File: src/rtl/rr_arb_mux.sv
// rr_arb_mux: N-channel valid/ready selector with a single output register.
// A round-robin or fixed-priority arbiter picks one requesting channel, and
// its word is captured into the output register. A saturating counter
// tracks how many words the consumer has taken.
//
// Ports:
//   clk, rst_n      clock (rising edge), async active-low reset
//   mode            0 = round-robin, 1 = fixed priority (lowest index wins)
//   in_valid/ready  per-channel handshake; in_ready is one-hot or zero
//   in_data         channel i at bits [i*WIDTH +: WIDTH]
//   out_valid/ready output handshake; out_data/out_ch come from the register
//   xfer_cnt        saturating count of output transfers
module rr_arb_mux #(
  parameter int N_CH  = 4,
  parameter int WIDTH = 8,
  parameter int SEL_W = $clog2(N_CH),
  parameter int CNT_W = 16
) (
  input  logic                    clk,
  input  logic                    rst_n,
  input  logic                    mode,
  input  logic [N_CH-1:0]         in_valid,
  input  logic [N_CH*WIDTH-1:0]   in_data,
  output logic [N_CH-1:0]         in_ready,
  output logic                    out_valid,
  output logic [WIDTH-1:0]        out_data,
  output logic [SEL_W-1:0]        out_ch,
  input  logic                    out_ready,
  output logic [CNT_W-1:0]        xfer_cnt
);

  logic [N_CH-1:0][WIDTH-1:0] in_word;
  assign in_word = in_data;

  logic             out_valid_q, out_valid_d;
  logic [WIDTH-1:0] out_data_q,  out_data_d;
  logic [SEL_W-1:0] out_ch_q,    out_ch_d;
  logic [SEL_W-1:0] ptr_q,       ptr_d;
  logic [CNT_W-1:0] cnt_q,       cnt_d;

  logic             load_en, take, out_xfer;
  logic             gnt_vld;
  logic [SEL_W-1:0] gnt_idx;
  logic [SEL_W:0]   scan;
  logic [SEL_W-1:0] cand;

  assign load_en  = !out_valid_q | out_ready;
  assign out_xfer = out_valid_q & out_ready;

  // Arbiter: scan candidates in priority order, first requester wins.
  // Round-robin starts at ptr and wraps modulo N_CH (N_CH need not be a
  // power of two, so the wrap is an explicit subtract).
  always_comb begin
    gnt_vld = 1'b0;
    gnt_idx = '0;
    scan    = '0;
    cand    = '0;
    for (int k = 0; k < N_CH; k++) begin
      if (mode) begin
        cand = SEL_W'(k);
      end else begin
        scan = {1'b0, ptr_q} + (SEL_W+1)'(k);
        if (scan >= (SEL_W+1)'(N_CH)) scan = scan - (SEL_W+1)'(N_CH);
        cand = scan[SEL_W-1:0];
      end
      if (!gnt_vld && in_valid[cand]) begin
        gnt_vld = 1'b1;
        gnt_idx = cand;
      end
    end
  end

  // rst_n gates in_ready so no producer sees an accept while reset is held
  // (the register is empty then, so load_en alone would be 1).
  always_comb begin
    in_ready = '0;
    for (int i = 0; i < N_CH; i++)
      in_ready[i] = rst_n & load_en & gnt_vld & (gnt_idx == SEL_W'(i));
  end

  assign take = |in_ready;

  always_comb begin
    out_valid_d = out_valid_q;
    out_data_d  = out_data_q;
    out_ch_d    = out_ch_q;
    ptr_d       = ptr_q;
    cnt_d       = cnt_q;
    if (take) begin
      out_valid_d = 1'b1;
      out_data_d  = in_word[gnt_idx];
      out_ch_d    = gnt_idx;
      if (!mode)
        ptr_d = (gnt_idx == SEL_W'(N_CH-1)) ? '0 : gnt_idx + SEL_W'(1);
    end else if (out_xfer) begin
      out_valid_d = 1'b0;
    end
    if (out_xfer && (cnt_q != {CNT_W{1'b1}}))
      cnt_d = cnt_q + CNT_W'(1);
  end

  always_ff @(posedge clk or negedge rst_n) begin
    if (!rst_n) begin
      out_valid_q <= 1'b0;
      out_data_q  <= '0;
      out_ch_q    <= '0;
      ptr_q       <= '0;
      cnt_q       <= '0;
    end else begin
      out_valid_q <= out_valid_d;
      out_data_q  <= out_data_d;
      out_ch_q    <= out_ch_d;
      ptr_q       <= ptr_d;
      cnt_q       <= cnt_d;
    end
  end

  assign out_valid = out_valid_q;
  assign out_data  = out_data_q;
  assign out_ch    = out_ch_q;
  assign xfer_cnt  = cnt_q;

endmodule

File: config.mk
export PLATFORM = asap7
export DESIGN_NAME = rr_arb_mux
export DESIGN_NICKNAME = d
export VERILOG_FILES = /design/src/rtl/rr_arb_mux.sv
export SDC_FILE = /design/constraint.sdc
export NUM_CORES = 1
export LEC_CHECK = 0
export BUFFER_PORTS_ARGS = -buffer_cell BUFx3_ASAP7_75t_R
export CORE_UTILIZATION = 50
export CORNER = BC
export CTS_CLUSTER_SIZE = 8
export DETAILED_ROUTE_END_ITERATION = 16
export GPL_ROUTABILITY_DRIVEN = 0
export GPL_TIMING_DRIVEN = 0
export PLACE_DENSITY = 0.79
export SLEW_MARGIN = 25
export SYNTH_ARGS = -nofsm -noshare
export SYNTH_HDL_FRONTEND = slang
export SYNTH_SLANG_ARGS = --single-unit
File: constraint.sdc
# times in ps, capacitances in fF
create_clock -name clk -period 640 [get_ports clk]
set_clock_uncertainty 20 [all_clocks]
set_input_delay 64 -clock clk [delete_from_list [all_inputs] [get_ports clk]]
set_output_delay 64 -clock clk [all_outputs]
set_load 2 [all_outputs]
Word level (Yosys, flattened, before mapping)
Index checks and enable logic that the tools add are counted.
{ "word_totals": {"reg_bits": 29, "latch_bits": 0, "mem_bits_rw": 0, "rom_bits": 0, "input_bits": 40, "output_inout_bits": 31, "wordCells": 77, "mem_count": 0} }
{ "op_classes": {"add_sub_neg": 9, "multipliers": 0, "div": 0, "magnitude_cmp": 9, "eq_ne": 4, "shifts": 0, "n_mux": 29, "n_bitwise": 9, "n_reduce_logical": 12} }
{ "op_table": {"columns": ["op", "n"], "rows": [
  ["$mux 2", 13],
  ["$add 16x1->16 const B", 1],
  ["$bmux 8 s2", 1],
  ["$ne 16x16->1 const B", 1],
  ["$lt 2x3->1 const B", 5],
  ["$mux 1", 10],
  ["$ge 3x3->1 const B", 3],
  ["$bmux 1 s2", 4],
  ["$mux 8", 1],
  ["$sub 2x1->2 const B", 4],
  ["$and 1x1->1", 7],
  ["$add 2x2->3 const B", 2],
  ["$eq 2x2->1 const B", 2],
  ["$logic_and 1x1->1", 4],
  ["$logic_not 1->1", 4],
  ["$reduce_or 4->1", 1],
  ["$add 2x1->3 const B", 1],
  ["$ge 2x3->1 const B", 1],
  ["$add 2x1->2 const B", 1],
  ["$eq 2x1->1 const B", 1],
  ["$logic_not 2->1", 1],
  ["$reduce_and 2->1", 1],
  ["$reduce_bool 2->1", 1],
  ["$not 1->1", 1],
  ["$or 1x1->1", 1]
]} }

Depth between registers and ports, before layout
Gate-level depths: netlist (run 1).
{ "logic_depth": {"word_depth": 19, "mapped_depth": 9, "mapped_depth_nobuf": 7} }

Worst setup path after synthesis (run 1)
No wires, ideal clock.
{ "synth_timing": {"path_kind": "input -> output", "from": "input mode", "to": "output in_ready[1]", "arrival_time_ps": 243.6, "t_required_ps": 556.0, "path_slack_ps": 312.4, "stages": 9, "n_path_buf": 2, "cell_sequence": "BUFx4f -> OA21x2 -> AOI21x1 -> AO221x1 -> OR2x2 -> NAND3x1 -> BUFx3 -> AND2x4 -> AND3x1"} }
{ "synth_between": {"elab_chain_cells": 15, "word_cells_on_any_way": 29, "classes_between": "1 x eq/ne; 20 x mux; 2 x bitwise; 6 x reduce/logical"} }
{ "synth_rtl": {"columns": ["element", "line", "source"], "rows": [
  ["start, declared", "21", "input logic mode,"],
  ["$mux 2", "59", "if (mode) begin"],
  ["$bmux 1 s2", "66", "if (!gnt_vld && in_valid[cand]) begin"],
  ["$mux 1 (not written as such)", "66", null],
  ["$mux 1", "66", null],
  ["$logic_not 1->1", "66", null],
  ["$logic_and 1x1->1", "66", null],
  ["$mux 1", "66", null],
  ["$logic_not 1->1", "66", null],
  ["$logic_and 1x1->1", "66", null],
  ["$mux 1", "66", null],
  ["$logic_not 1->1", "66", null],
  ["$logic_and 1x1->1", "66", null],
  ["$mux 2 or $mux 1 (tied branches)", "66", null],
  ["$eq 2x1->1 or $and 1x1->1 (tied branches)", "78", "in_ready[i] = rst_n & load_en & gnt_vld & (gnt_idx == SEL_W'(i));"],
  ["$and 1x1->1 (*)", "78", null],
  ["end, declared", "24", "output logic [N_CH-1:0] in_ready,"]
]} }
Every way passes the cells marked *; elsewhere a longest branch is shown, timed or not. The select of a mux whose other input is x is not followed.

Final worst setup path (run 1)
{ "layout_timing": {"from": "register ptr_q[0]", "to": "output in_ready[3]"} }
{ "layout_between": {"elab_chain_cells": 17, "word_cells_on_any_way": 44, "classes_between": "7 x add/sub; 4 x order compare; 1 x eq/ne; 24 x mux; 2 x bitwise; 6 x reduce/logical"} }
{ "layout_rtl": {"columns": ["element", "line", "source"], "rows": [
  ["start, declared", "38", "logic [SEL_W-1:0] ptr_q, ptr_d;"],
  ["start signal, assigned", "113", "ptr_q <= ptr_d;"],
  ["branches (longest 16 deep; another with $add 2x1->3)", null, null],
  ["$and 1x1->1 (*)", "78", null]
]} }
Every way passes the cells marked *. The select of a mux whose other input is x is not followed.

==> flow_metrics.py, run 1 <==
metrics = {
    "critical_path": {
        "cp-end-kind": "output port",
        "worst-r2r-setup-slack_ps": 361,
        "worstPathRequired_ps": 556,
        "start_kind": "flop",
        "slowest_delay_ps": 50,
        "path_common_cell": "BUFx3",
        "path_cells": "BUFx6f, NOR2x1, AOI21x1, AO221x1, OR2x2, NAND3x1, BUFx3, AND2x4, AND3x1, BUFx3",
        "r2r-start": "ptr_q[0]$_DFFE_PN0P_",
        "rr_worst_depth": 9,
        "worstPathMaxFanout": 10,
        "setup.worst_path.class": "flop to output port",
        "reg2reg_to": "out_data[6]$_DFFE_PN0P_",
        "cp_slowest_cell": "DFFASRHQNx1",
        "crit_arrival_ps": 292,
    },
    "synth": {
        "seq_area_frac_synth": 0.361,
        "synth-seq-cells": 29,
        "synth.avg_cell_area_sq_um": 0.140,
        "netlist_area_sq_um": 30.4,
        "ys_types": 31,
        "yosys_warnings": 1,
        "syn_inst": 217,
    },
    "grt": {
        "grt_pass1_vias": 2356,
        "grt_remaining_overflow": 0,
        "grt_use_total": 0.0789,
        "grt_pass1_wl_microns": 999,
        "grt_max_degree": 31,
    },
    "cts": {
        "cts_tree": "built",
        "post-cts-setup-buffers": 0,
        "clock_latency_ps": 36,
        "hold_buffers": 0,
        "cts_resized": 0,
        "numCtsBuffers": 5,
        "clk_pin_slew_ps": 19,
        "cts.htree.levels": 2,
        "cts_buffer_depth": 2,
        "cts_root_buf": "BUFx2",
        "clock-sinks": 29,
    },
    "pwr": {
        "p_leak_uw": 0.0218,
        "p_per_area_mw_per_mm2": 10400,
        "peakVddDrop_v": 0.00225,
    },
    "cells_and_area": {
        "drive_above_1_share": 0.463,
        "final_area_sq_um": 40.3,
        "fin_cells": 378,
        "antenna_cells": 0,
        "fill_cells": 316,
        "final_net_count": 361,
        "syn_to_final_growth_pct": 32.4,
    },
    "floorplan": {
        "fp.dieW_microns": 9.80,
        "fp.dieH_microns": 9.80,
        "core_sq_um": 58.4,
        "num_io_pins": 71,
        "placementRows": 28,
        "die_area_sq_um": 96.0,
        "start_util": 0.521,
    },
    "sta": {
        "worst_pin_slew_ps": 67.8,
        "finalSetupViolations": 0,
        "tns_ps": 0,
        "relSlewSlack": 0.788,
        "slew_viol_final": 0,
        "fin_ws_ps": 264,
        "period_needed_ps": 376,
        "fmax_ghz": 2.66,
        "finalHoldViolations": 0,
        "worst_hold_slack_ps": 13.7,
        "post-route-period-util": 0.588,
        "rsz0062_at_grt": "no",
    },
    "detailed_routing": {
        "m4_length_microns": 62,
        "first_pass_iters": 4,
        "drc": 0,
        "via_per_inst": 6.22,
        "m3RoutedLength_microns": 276,
        "wl_per_cell_microns": 1.57,
        "drt_iter0_markers": 57,
        "wirelength_microns": 592,
        "ant_nets": 0,
        "num_vias": 2353,
        "wl_m2_microns": 213,
    },
    "placement": {
        "place_area_sq_um": 39.3,
        "place_inst": 370,
        "post-place-ws_ps": 292,
        "dp_hpwl_microns": 489,
        "portBuffers": 69,
    },
    "min_path": {
        "hold_path.class": "input port to asynchronous set/reset pin",
    },
    "run": {
        "maxCapViolCount": 0,
    },
    "run_status": {
        "status": "finished clean",
    },
}
## per-layer routing
metal / GRT usage / part of all wire
M7: 0 / 0
M6: 0 / 0
M5: 0.0393 / 0.066
M4: 0.0390 / 0.10
M3: 0.154 / 0.47
M2: 0.156 / 0.36
## cell type report
class | count | area (sq um) | area share
Clock buffer | 8 | 0.948 | 0.0235
Multi-Input combinational cell | 142 | 16.8 | 0.417
Inverter | 34 | 1.50 | 0.0373
Tap cell | 56 | 1.63 | 0.0406
Buffer | 11 | 1.08 | 0.0268
Tie cell | 29 | 1.27 | 0.0315
Timing Repair Buffer | 69 | 6.04 | 0.150
Sequential cell | 29 | 11.0 | 0.273
## kinds of logic after synthesis
family | after synthesis | synth area share
AO/OA/AOI/OAI | 57 | 0.262
other | 1 | 0.00144
flip-flops | 29 | 0.361
AND/OR/NAND/NOR | 72 | 0.221
buffers and inverters | 45 | 0.0849
XOR/XNOR | 13 | 0.0690
## placed cells by master, fill, tap and decap left out, types with 9 or more instances in the layout
| cell | n |
|---|---|
| AO21x1 | 10 |
| TIEHIx1 | 29 |
| AO221x1 | 18 |
| NOR2x1 | 15 |
| AND2x2 | 24 |
| XNOR2x2 | 11 |
| INVx1 | 33 |
| AO31x2 | 9 |
| BUFx2 | 9 |
| BUFx3 | 72 |
| DFFASRHQNx1 | 29 |
## metrics by stage
stage	total power [uW]	utilization
global route	433	0.690
CTS	420	0.690
finish	418	0.690
floorplan	301	-
global placement	360	0.673
detailed placement	363	0.673
## where the power goes
part           internal, uW  switching (uW)
combinational           130             114
sequential             94.9            20.6
clock                  34.9            23.3
## cells in the mapped netlist
cell / count / share of area
AND2x2: 24 / 0.069
AND2x4: 2 / 0.0096
AND3x1: 5 / 0.014
AO211x2: 1 / 0.0077
AO21x1: 10 / 0.029
AO221x1: 18 / 0.086
AO31x2: 9 / 0.069
AO32x1: 2 / 0.0077
AOI21x1: 3 / 0.012
AOI22x1: 1 / 0.0048
BUFx2: 4 / 0.0096
BUFx3: 3 / 0.0086
BUFx4f: 2 / 0.0077
BUFx6f: 2 / 0.0096
DFFASRHQNx1: 29 / 0.36
INVx1: 33 / 0.047
INVx2: 1 / 0.0019
NAND2x1: 5 / 0.014
NAND3x1: 1 / 0.0053
NOR2x1: 15 / 0.043
NOR3x1: 1 / 0.0053
OA21x2: 7 / 0.023
OAI21x1: 6 / 0.023
OR2x2: 5 / 0.014
OR3x1: 5 / 0.014
OR4x1: 7 / 0.023
OR5x1: 2 / 0.0077
TIEHIx1: 1 / 0.0014
XNOR2x1: 1 / 0.0058
XNOR2x2: 11 / 0.058
XOR2x2: 1 / 0.0053
## flip-flops by register name (all words and copies together) (netlist names)
register,count
out_ch,2
out_data,8
out_valid,1
ptr_q,2
xfer_cnt,16
## worst max-delay path by stage
stage	from	to	depth (start not counted)
after global routing	ptr_q[0]$_DFFE_PN0P_	in_ready[1]	10
after detailed placement	mode	in_ready[1]	10
after CTS	ptr_q[0]$_DFFE_PN0P_	in_ready[1]	10
after global placement	mode	in_ready[1]	10
final	ptr_q[0]$_DFFE_PN0P_	in_ready[3]	10
after floorplan	mode	in_ready[1]	9
## worst max-delay path, delay by kind of cell, from the launching register on
| kind | cells | cell delay (ps) |
|---|---|---|
| compound gates | 2 | 48 |
| simple gates | 5 | 96 |
| flops | 1 | 50 |
| buf+inv | 3 | 59 |
(Power assumes the default switching activity.)
==> inputs of run 2 (changes only) <==
==> constraint.sdc (replaced) <==
# times in ps, capacitances in fF
create_clock -name clk -period 380 [get_ports clk]
set_clock_uncertainty 20 [all_clocks]
set_input_delay 38 -clock clk [delete_from_list [all_inputs] [get_ports clk]]
set_output_delay 38 -clock clk [all_outputs]
set_load 2 [all_outputs]
==> run 2 against run 1 <==
  * Hold slack worse by 9.5 ps
  * Clock power grew 69%
  * Wire length rose by 1.0%
  * Critical endpoint unchanged
==> flow_metrics.py, run 2 (synthesis gave the netlist of run 1 again) <==
metrics = {
    "placement": {
        "dp_hpwl_microns": 489,
        "place_inst": 370,
        "portBuffers": 69,
    },
    "cts": {
        "cts_resized": 0,
        "post-cts-setup-buffers": 0,
        "cts.htree.levels": 2,
        "cts_buffer_depth": 2,
        "cts_root_buf": "BUFx2",
        "clk_pin_slew_ps": 20,
        "clock-sinks": 29,
        "clock_latency_ps": 36,
        "cts_tree": "built",
        "hold_buffers": 4,
        "numCtsBuffers": 5,
    },
    "cells_and_area": {
        "final_net_count": 365,
        "final_common_cell": "BUFx3",
        "fill_cells": 318,
        "syn_to_final_growth_pct": 33.3,
        "final_cell_mix": "72 x BUFx3, 33 x INVx1, 29 x DFFASRHQNx1, 29 x TIEHIx1, 24 x AND2x2",
        "antenna_cells": 0,
        "largest_reg_flops": 16,
        "fin_cells": 382,
        "drive_above_1_share": 0.469,
    },
    "critical_path": {
        "worstPathMaxFanout": 10,
        "setup.worst_path.class": "flop to output port",
        "crit_arrival_ps": 293,
        "rr_worst_depth": 9,
        "cp-end-kind": "output port",
        "worstPathRequired_ps": 322,
        "start_kind": "flop",
    },
    "grt": {
        "grt_remaining_overflow": 0,
        "grt_pass1_vias": 2355,
        "grt_use_total": 0.0801,
        "grt_max_degree": 18,
        "grt_pass1_wl_microns": 1010,
    },
    "sta": {
        "slew_viol_final": 0,
        "fmax_ghz": 2.85,
        "rsz0062_at_grt": "no",
        "post-route-period-util": 0.924,
        "finalSetupViolations": 0,
        "tns_ps": 0,
        "worst_pin_slew_ps": 50.5,
        "period_needed_ps": 351,
        "finalHoldViolations": 0,
        "relSlewSlack": 0.842,
    },
    "floorplan": {
        "die_area_sq_um": 96.0,
        "fp.dieH_microns": 9.80,
        "fp.dieW_microns": 9.80,
        "core_sq_um": 58.4,
        "placementRows": 28,
        "num_io_pins": 71,
        "start_util": 0.521,
    },
    "detailed_routing": {
        "wl_per_cell_microns": 1.57,
        "via_per_inst": 6.17,
        "ant_nets": 0,
        "drt_iter0_markers": 63,
        "drc": 0,
        "num_vias": 2357,
        "first_pass_iters": 4,
        "wirelength_microns": 598,
    },
    "min_path": {
        "hold_path.class": "input port to asynchronous set/reset pin",
    },
    "pwr": {
        "peakVddDrop_v": 0.00379,
        "p_total_uw": 705,
        "p_per_area_mw_per_mm2": 17400,
        "p_leak_uw": 0.0220,
    },
    "run": {
        "maxCapViolCount": 0,
    },
    "run_status": {
        "status": "finished clean",
    },
}
-- run 2: cell types whose count changed in the layout (fill, tap and decap cells not counted), sizes merged --
cell and delta:
BUF +4
-- run 2: cell type report --
class                   instances  area [sq um]  area share
tie cells                      29          1.27      0.0313
plain buffers                  11          1.08      0.0266
multi-input cells             142          16.8       0.414
well taps                      56          1.63      0.0403
clock buffers                   8         0.948      0.0234
inverters                      34          1.50      0.0370
flip-flops and latches         29          11.0       0.271
repair buffers                 73          6.33       0.156
-- run 2: critical path, stage by stage, from the launching register on --
cell,delay [ps]
DFFASRHQNx1,50
BUFx6f,20
NOR2x1,16
AOI21x1,16
AO221x1,31
OR2x2,22
NAND3x1,25
BUFx3,25
AND2x4,17
AND3x1,17
BUFx3,14
-- run 2: final timing paths --
path / slack (ps) / startpoint / endpoint
worst min-delay path: 4 / rst_n / out_data[7]$_DFFE_PN0P_
worst max-delay path: 29 / ptr_q[0]$_DFFE_PN0P_ / in_ready[3]
max in group asynchronous: 290 / rst_n / xfer_cnt[14]$_DFFE_PN0P_
min in group clk: 6 / out_ready / xfer_cnt[15]$_DFFE_PN0P_
worst min register to register: 24 / xfer_cnt[15]$_DFFE_PN0P_ / xfer_cnt[15]$_DFFE_PN0P_
worst max register to register: 101 / ptr_q[0]$_DFFE_PN0P_ / out_data[6]$_DFFE_PN0P_
-- run 2: report_power, final --
part	switching (uW)	internal (uW)	total, uW
combinational	193	219	412
sequential	34.8	160	195
clock	39.4	58.8	98.2
-- run 2: routing by layer --
layer | share of wire | GRT usage | wire length, microns | up-vias
M3 | 0.47 | 0.155 | 279 | 139
M6 | 0 | 0 | 0 | 0
M7 | 0 | 0 | 0 | -
M5 | 0.064 | 0.0384 | 38 | 0
M2 | 0.36 | 0.161 | 218 | 1249
M4 | 0.10 | 0.0394 | 62 | 39
M1 | - | - | - | 930
-- run 2: per-stage QoR --
| stage | setup slack [ps] | area (sq um) | hold WS [ps] | utilization |
|---|---|---|---|---|
| after global placement | 74.1 | 39.3 | 22.5 | 0.673 |
| final | 28.8 | 40.5 | 4.24 | 0.695 |
| after CTS | 30.7 | 40.5 | 2.95 | 0.695 |
| after floorplan | 96.1 | 31.6 | 1.10 | - |
| after global routing | 18.9 | 40.5 | 4.90 | 0.695 |
| after detailed placement | 73.1 | 39.3 | 22.9 | 0.673 |
==> inputs of run 3 (changes only) <==
--- a/config.mk
+++ b/config.mk
@@ -6,6 +6,7 @@
 export NUM_CORES = 1
 export LEC_CHECK = 0
 export BUFFER_PORTS_ARGS = -buffer_cell BUFx3_ASAP7_75t_R
+export CORE_ASPECT_RATIO = 1.25
 export CORE_UTILIZATION = 50
 export CORNER = BC
 export CTS_CLUSTER_SIZE = 8
==> run 3 against run 2 <==
  * Global-route usage up 0.18 points
  * Wire length down 0.50%
  * Die area is 0.19% higher
  * Total power is 4.2% lower
  * Via count decreased by 1.1%
  * Hold slack improved by 1.5 ps
  * Sequential power about the same
  * First-iteration DRC count decreased by 46%
  * Utilization up 0.35 points
  * Critical path depth unchanged
  * Flip-flop and latch count unchanged
  * Fmax rose by 0.40%
==> flow_metrics.py, run 3 (synthesis gave the netlist of run 1 again) <==
metrics = {
    "sta": {
        "finalHoldViolations": 0,
        "relSlewSlack": 0.843,
        "tns_ps": 0,
        "fmax_ghz": 2.86,
        "worst_pin_slew_ps": 50.3,
        "rsz0062_at_grt": "no",
        "worst_hold_slack_ps": 5.75,
        "fin_ws_ps": 30.2,
        "post-route-period-util": 0.920,
        "slew_viol_final": 0,
        "period_needed_ps": 350,
        "finalSetupViolations": 0,
    },
    "critical_path": {
        "crit_arrival_ps": 292,
        "setup.worst_path.class": "flop to output port",
        "cp_slowest_cell": "DFFASRHQNx1",
        "slowest_delay_ps": 49,
        "worstPathRequired_ps": 322,
        "path_cells": "BUFx6f, NOR2x1, AOI21x1, AO221x1, OR2x2, NAND3x1, BUFx3, AND2x4, AND3x1, BUFx3",
        "path_common_cell": "BUFx3",
        "cp_top_family": "simple AND/OR/NAND/NOR gates",
        "critPathBufInv": 3,
        "start_kind": "flop",
        "cp-end-kind": "output port",
        "worstPathMaxFanout": 10,
    },
    "placement": {
        "post-place-ws_ps": 71.8,
        "place_area_sq_um": 39.5,
        "portBuffers": 69,
        "dp_hpwl_microns": 485,
    },
    "detailed_routing": {
        "via_per_inst": 6.02,
        "drt_iter0_markers": 34,
        "drc": 0,
        "num_vias": 2331,
        "wl_per_cell_microns": 1.54,
        "wirelength_microns": 595,
        "first_pass_iters": 4,
        "ant_nets": 0,
    },
    "min_path": {
        "hold_path.class": "input port to asynchronous set/reset pin",
    },
    "cts": {
        "numCtsBuffers": 5,
        "cts_root_buf": "BUFx2",
        "cts_buffer_depth": 2,
        "post-cts-setup-buffers": 0,
        "cts_tree": "built",
        "clk_pin_slew_ps": 19,
        "clock_latency_ps": 36,
        "clock-sinks": 29,
        "cts_resized": 0,
        "cts.htree.levels": 2,
    },
    "grt": {
        "grt_use_total": 0.0819,
        "grt_pass1_wl_microns": 1000,
        "grt_pass1_vias": 2328,
        "grt_remaining_overflow": 0,
        "grt_max_degree": 21,
    },
    "cells_and_area": {
        "antenna_cells": 0,
        "final_area_sq_um": 40.4,
        "fill_cells": 347,
        "largest_reg_flops": 16,
        "final_cell_mix": "72 x BUFx3, 33 x INVx1, 29 x DFFASRHQNx1, 29 x TIEHIx1, 24 x AND2x2",
        "final_net_count": 365,
        "syn_to_final_growth_pct": 32.8,
        "final_common_cell": "BUFx3",
        "drive_above_1_share": 0.468,
    },
    "pwr": {
        "peakVddDrop_v": 0.00339,
        "p_leak_uw": 0.0216,
        "p_per_area_mw_per_mm2": 16700,
    },
    "run_status": {
        "status": "finished clean",
    },
    "floorplan": {
        "start_util": 0.526,
        "num_io_pins": 71,
        "core_sq_um": 57.9,
        "die_area_sq_um": 96.2,
        "fp.dieW_microns": 8.98,
        "placementRows": 31,
        "fp.dieH_microns": 10.7,
    },
    "run": {
        "maxCapViolCount": 0,
    },
}
## run 3: changes by cell type in the layout (fill, tap and decap cells not counted)
cell / before / now
BUFx2: 13 / 14
BUFx8: 2 / 1
BUFx12: 1 / 0
## run 3: path summary, 6_finish.rpt
path / start / end / slack (ps) / cells after the start
worst max-delay path: ptr_q[0]$_DFFE_PN0P_ / in_ready[1] / 30 / 10
worst min-delay path: rst_n / xfer_cnt[10]$_DFFE_PN0P_ / 6 / 3
worst max register to register: ptr_q[0]$_DFFE_PN0P_ / out_data[6]$_DFFE_PN0P_ / 101 / 9
worst min register to register: xfer_cnt[15]$_DFFE_PN0P_ / xfer_cnt[15]$_DFFE_PN0P_ / 23 / 1
max in group asynchronous: rst_n / out_valid$_DFFE_PN0P_ / 290 / 4
min in group clk: out_ready / xfer_cnt[15]$_DFFE_PN0P_ / 7 / 4
## run 3: metal layers
layer  track usage  routed length, microns  vias up
M1               -                       -      928
M2           0.153                     200     1236
M3           0.171                     299      132
M4          0.0409                      66       35
M5          0.0349                      28        0
M6               0                       0        0
M7               0                       0        -
## run 3: what timing repair did
item / in CTS / in global routing
endpoints found under the setup margin: 0 / 0
endpoints found under the hold margin: 31 / 0
hold buffers: 4 / 0
## run 3: through the flow
step | util | std cells | total power, uW
after floorplan | - | 245 | 507
after global placement | 0.682 | 376 | 606
after detailed placement | 0.682 | 376 | 610
after CTS | 0.698 | 387 | 678
after global routing | 0.698 | 387 | 703
final | 0.698 | 387 | 675
## run 3: final cells by class
class	instances	area (sq um)	area share
Buffer	11	1.08	0.0267
Clock buffer	7	0.612	0.0152
Inverter	34	1.50	0.0372
Multi-Input combinational cell	142	16.8	0.416
Sequential cell	29	11.0	0.272
Tap cell	62	1.81	0.0448
Tie cell	29	1.27	0.0314
Timing Repair Buffer	73	6.33	0.157
## run 3: worst reg2reg max path, delay by kind of cell, from the launching register on
family	cells	stage delay, ps
DFF	1	49
and+or+nand+nor	3	64
AOI/OAI and AO/OA	4	87
buffers and inverters	2	46
## run 3: where the power goes
part | total, uW | switching (uW) | leakage [uW] | internal [uW]
clock network | 69.5 | 36.7 | 0.000413 | 32.8
logic | 411 | 192 | 0.0179 | 219
registers | 195 | 34.9 | 0.00335 | 160
total | 675 | 263 | 0.0216 | 412
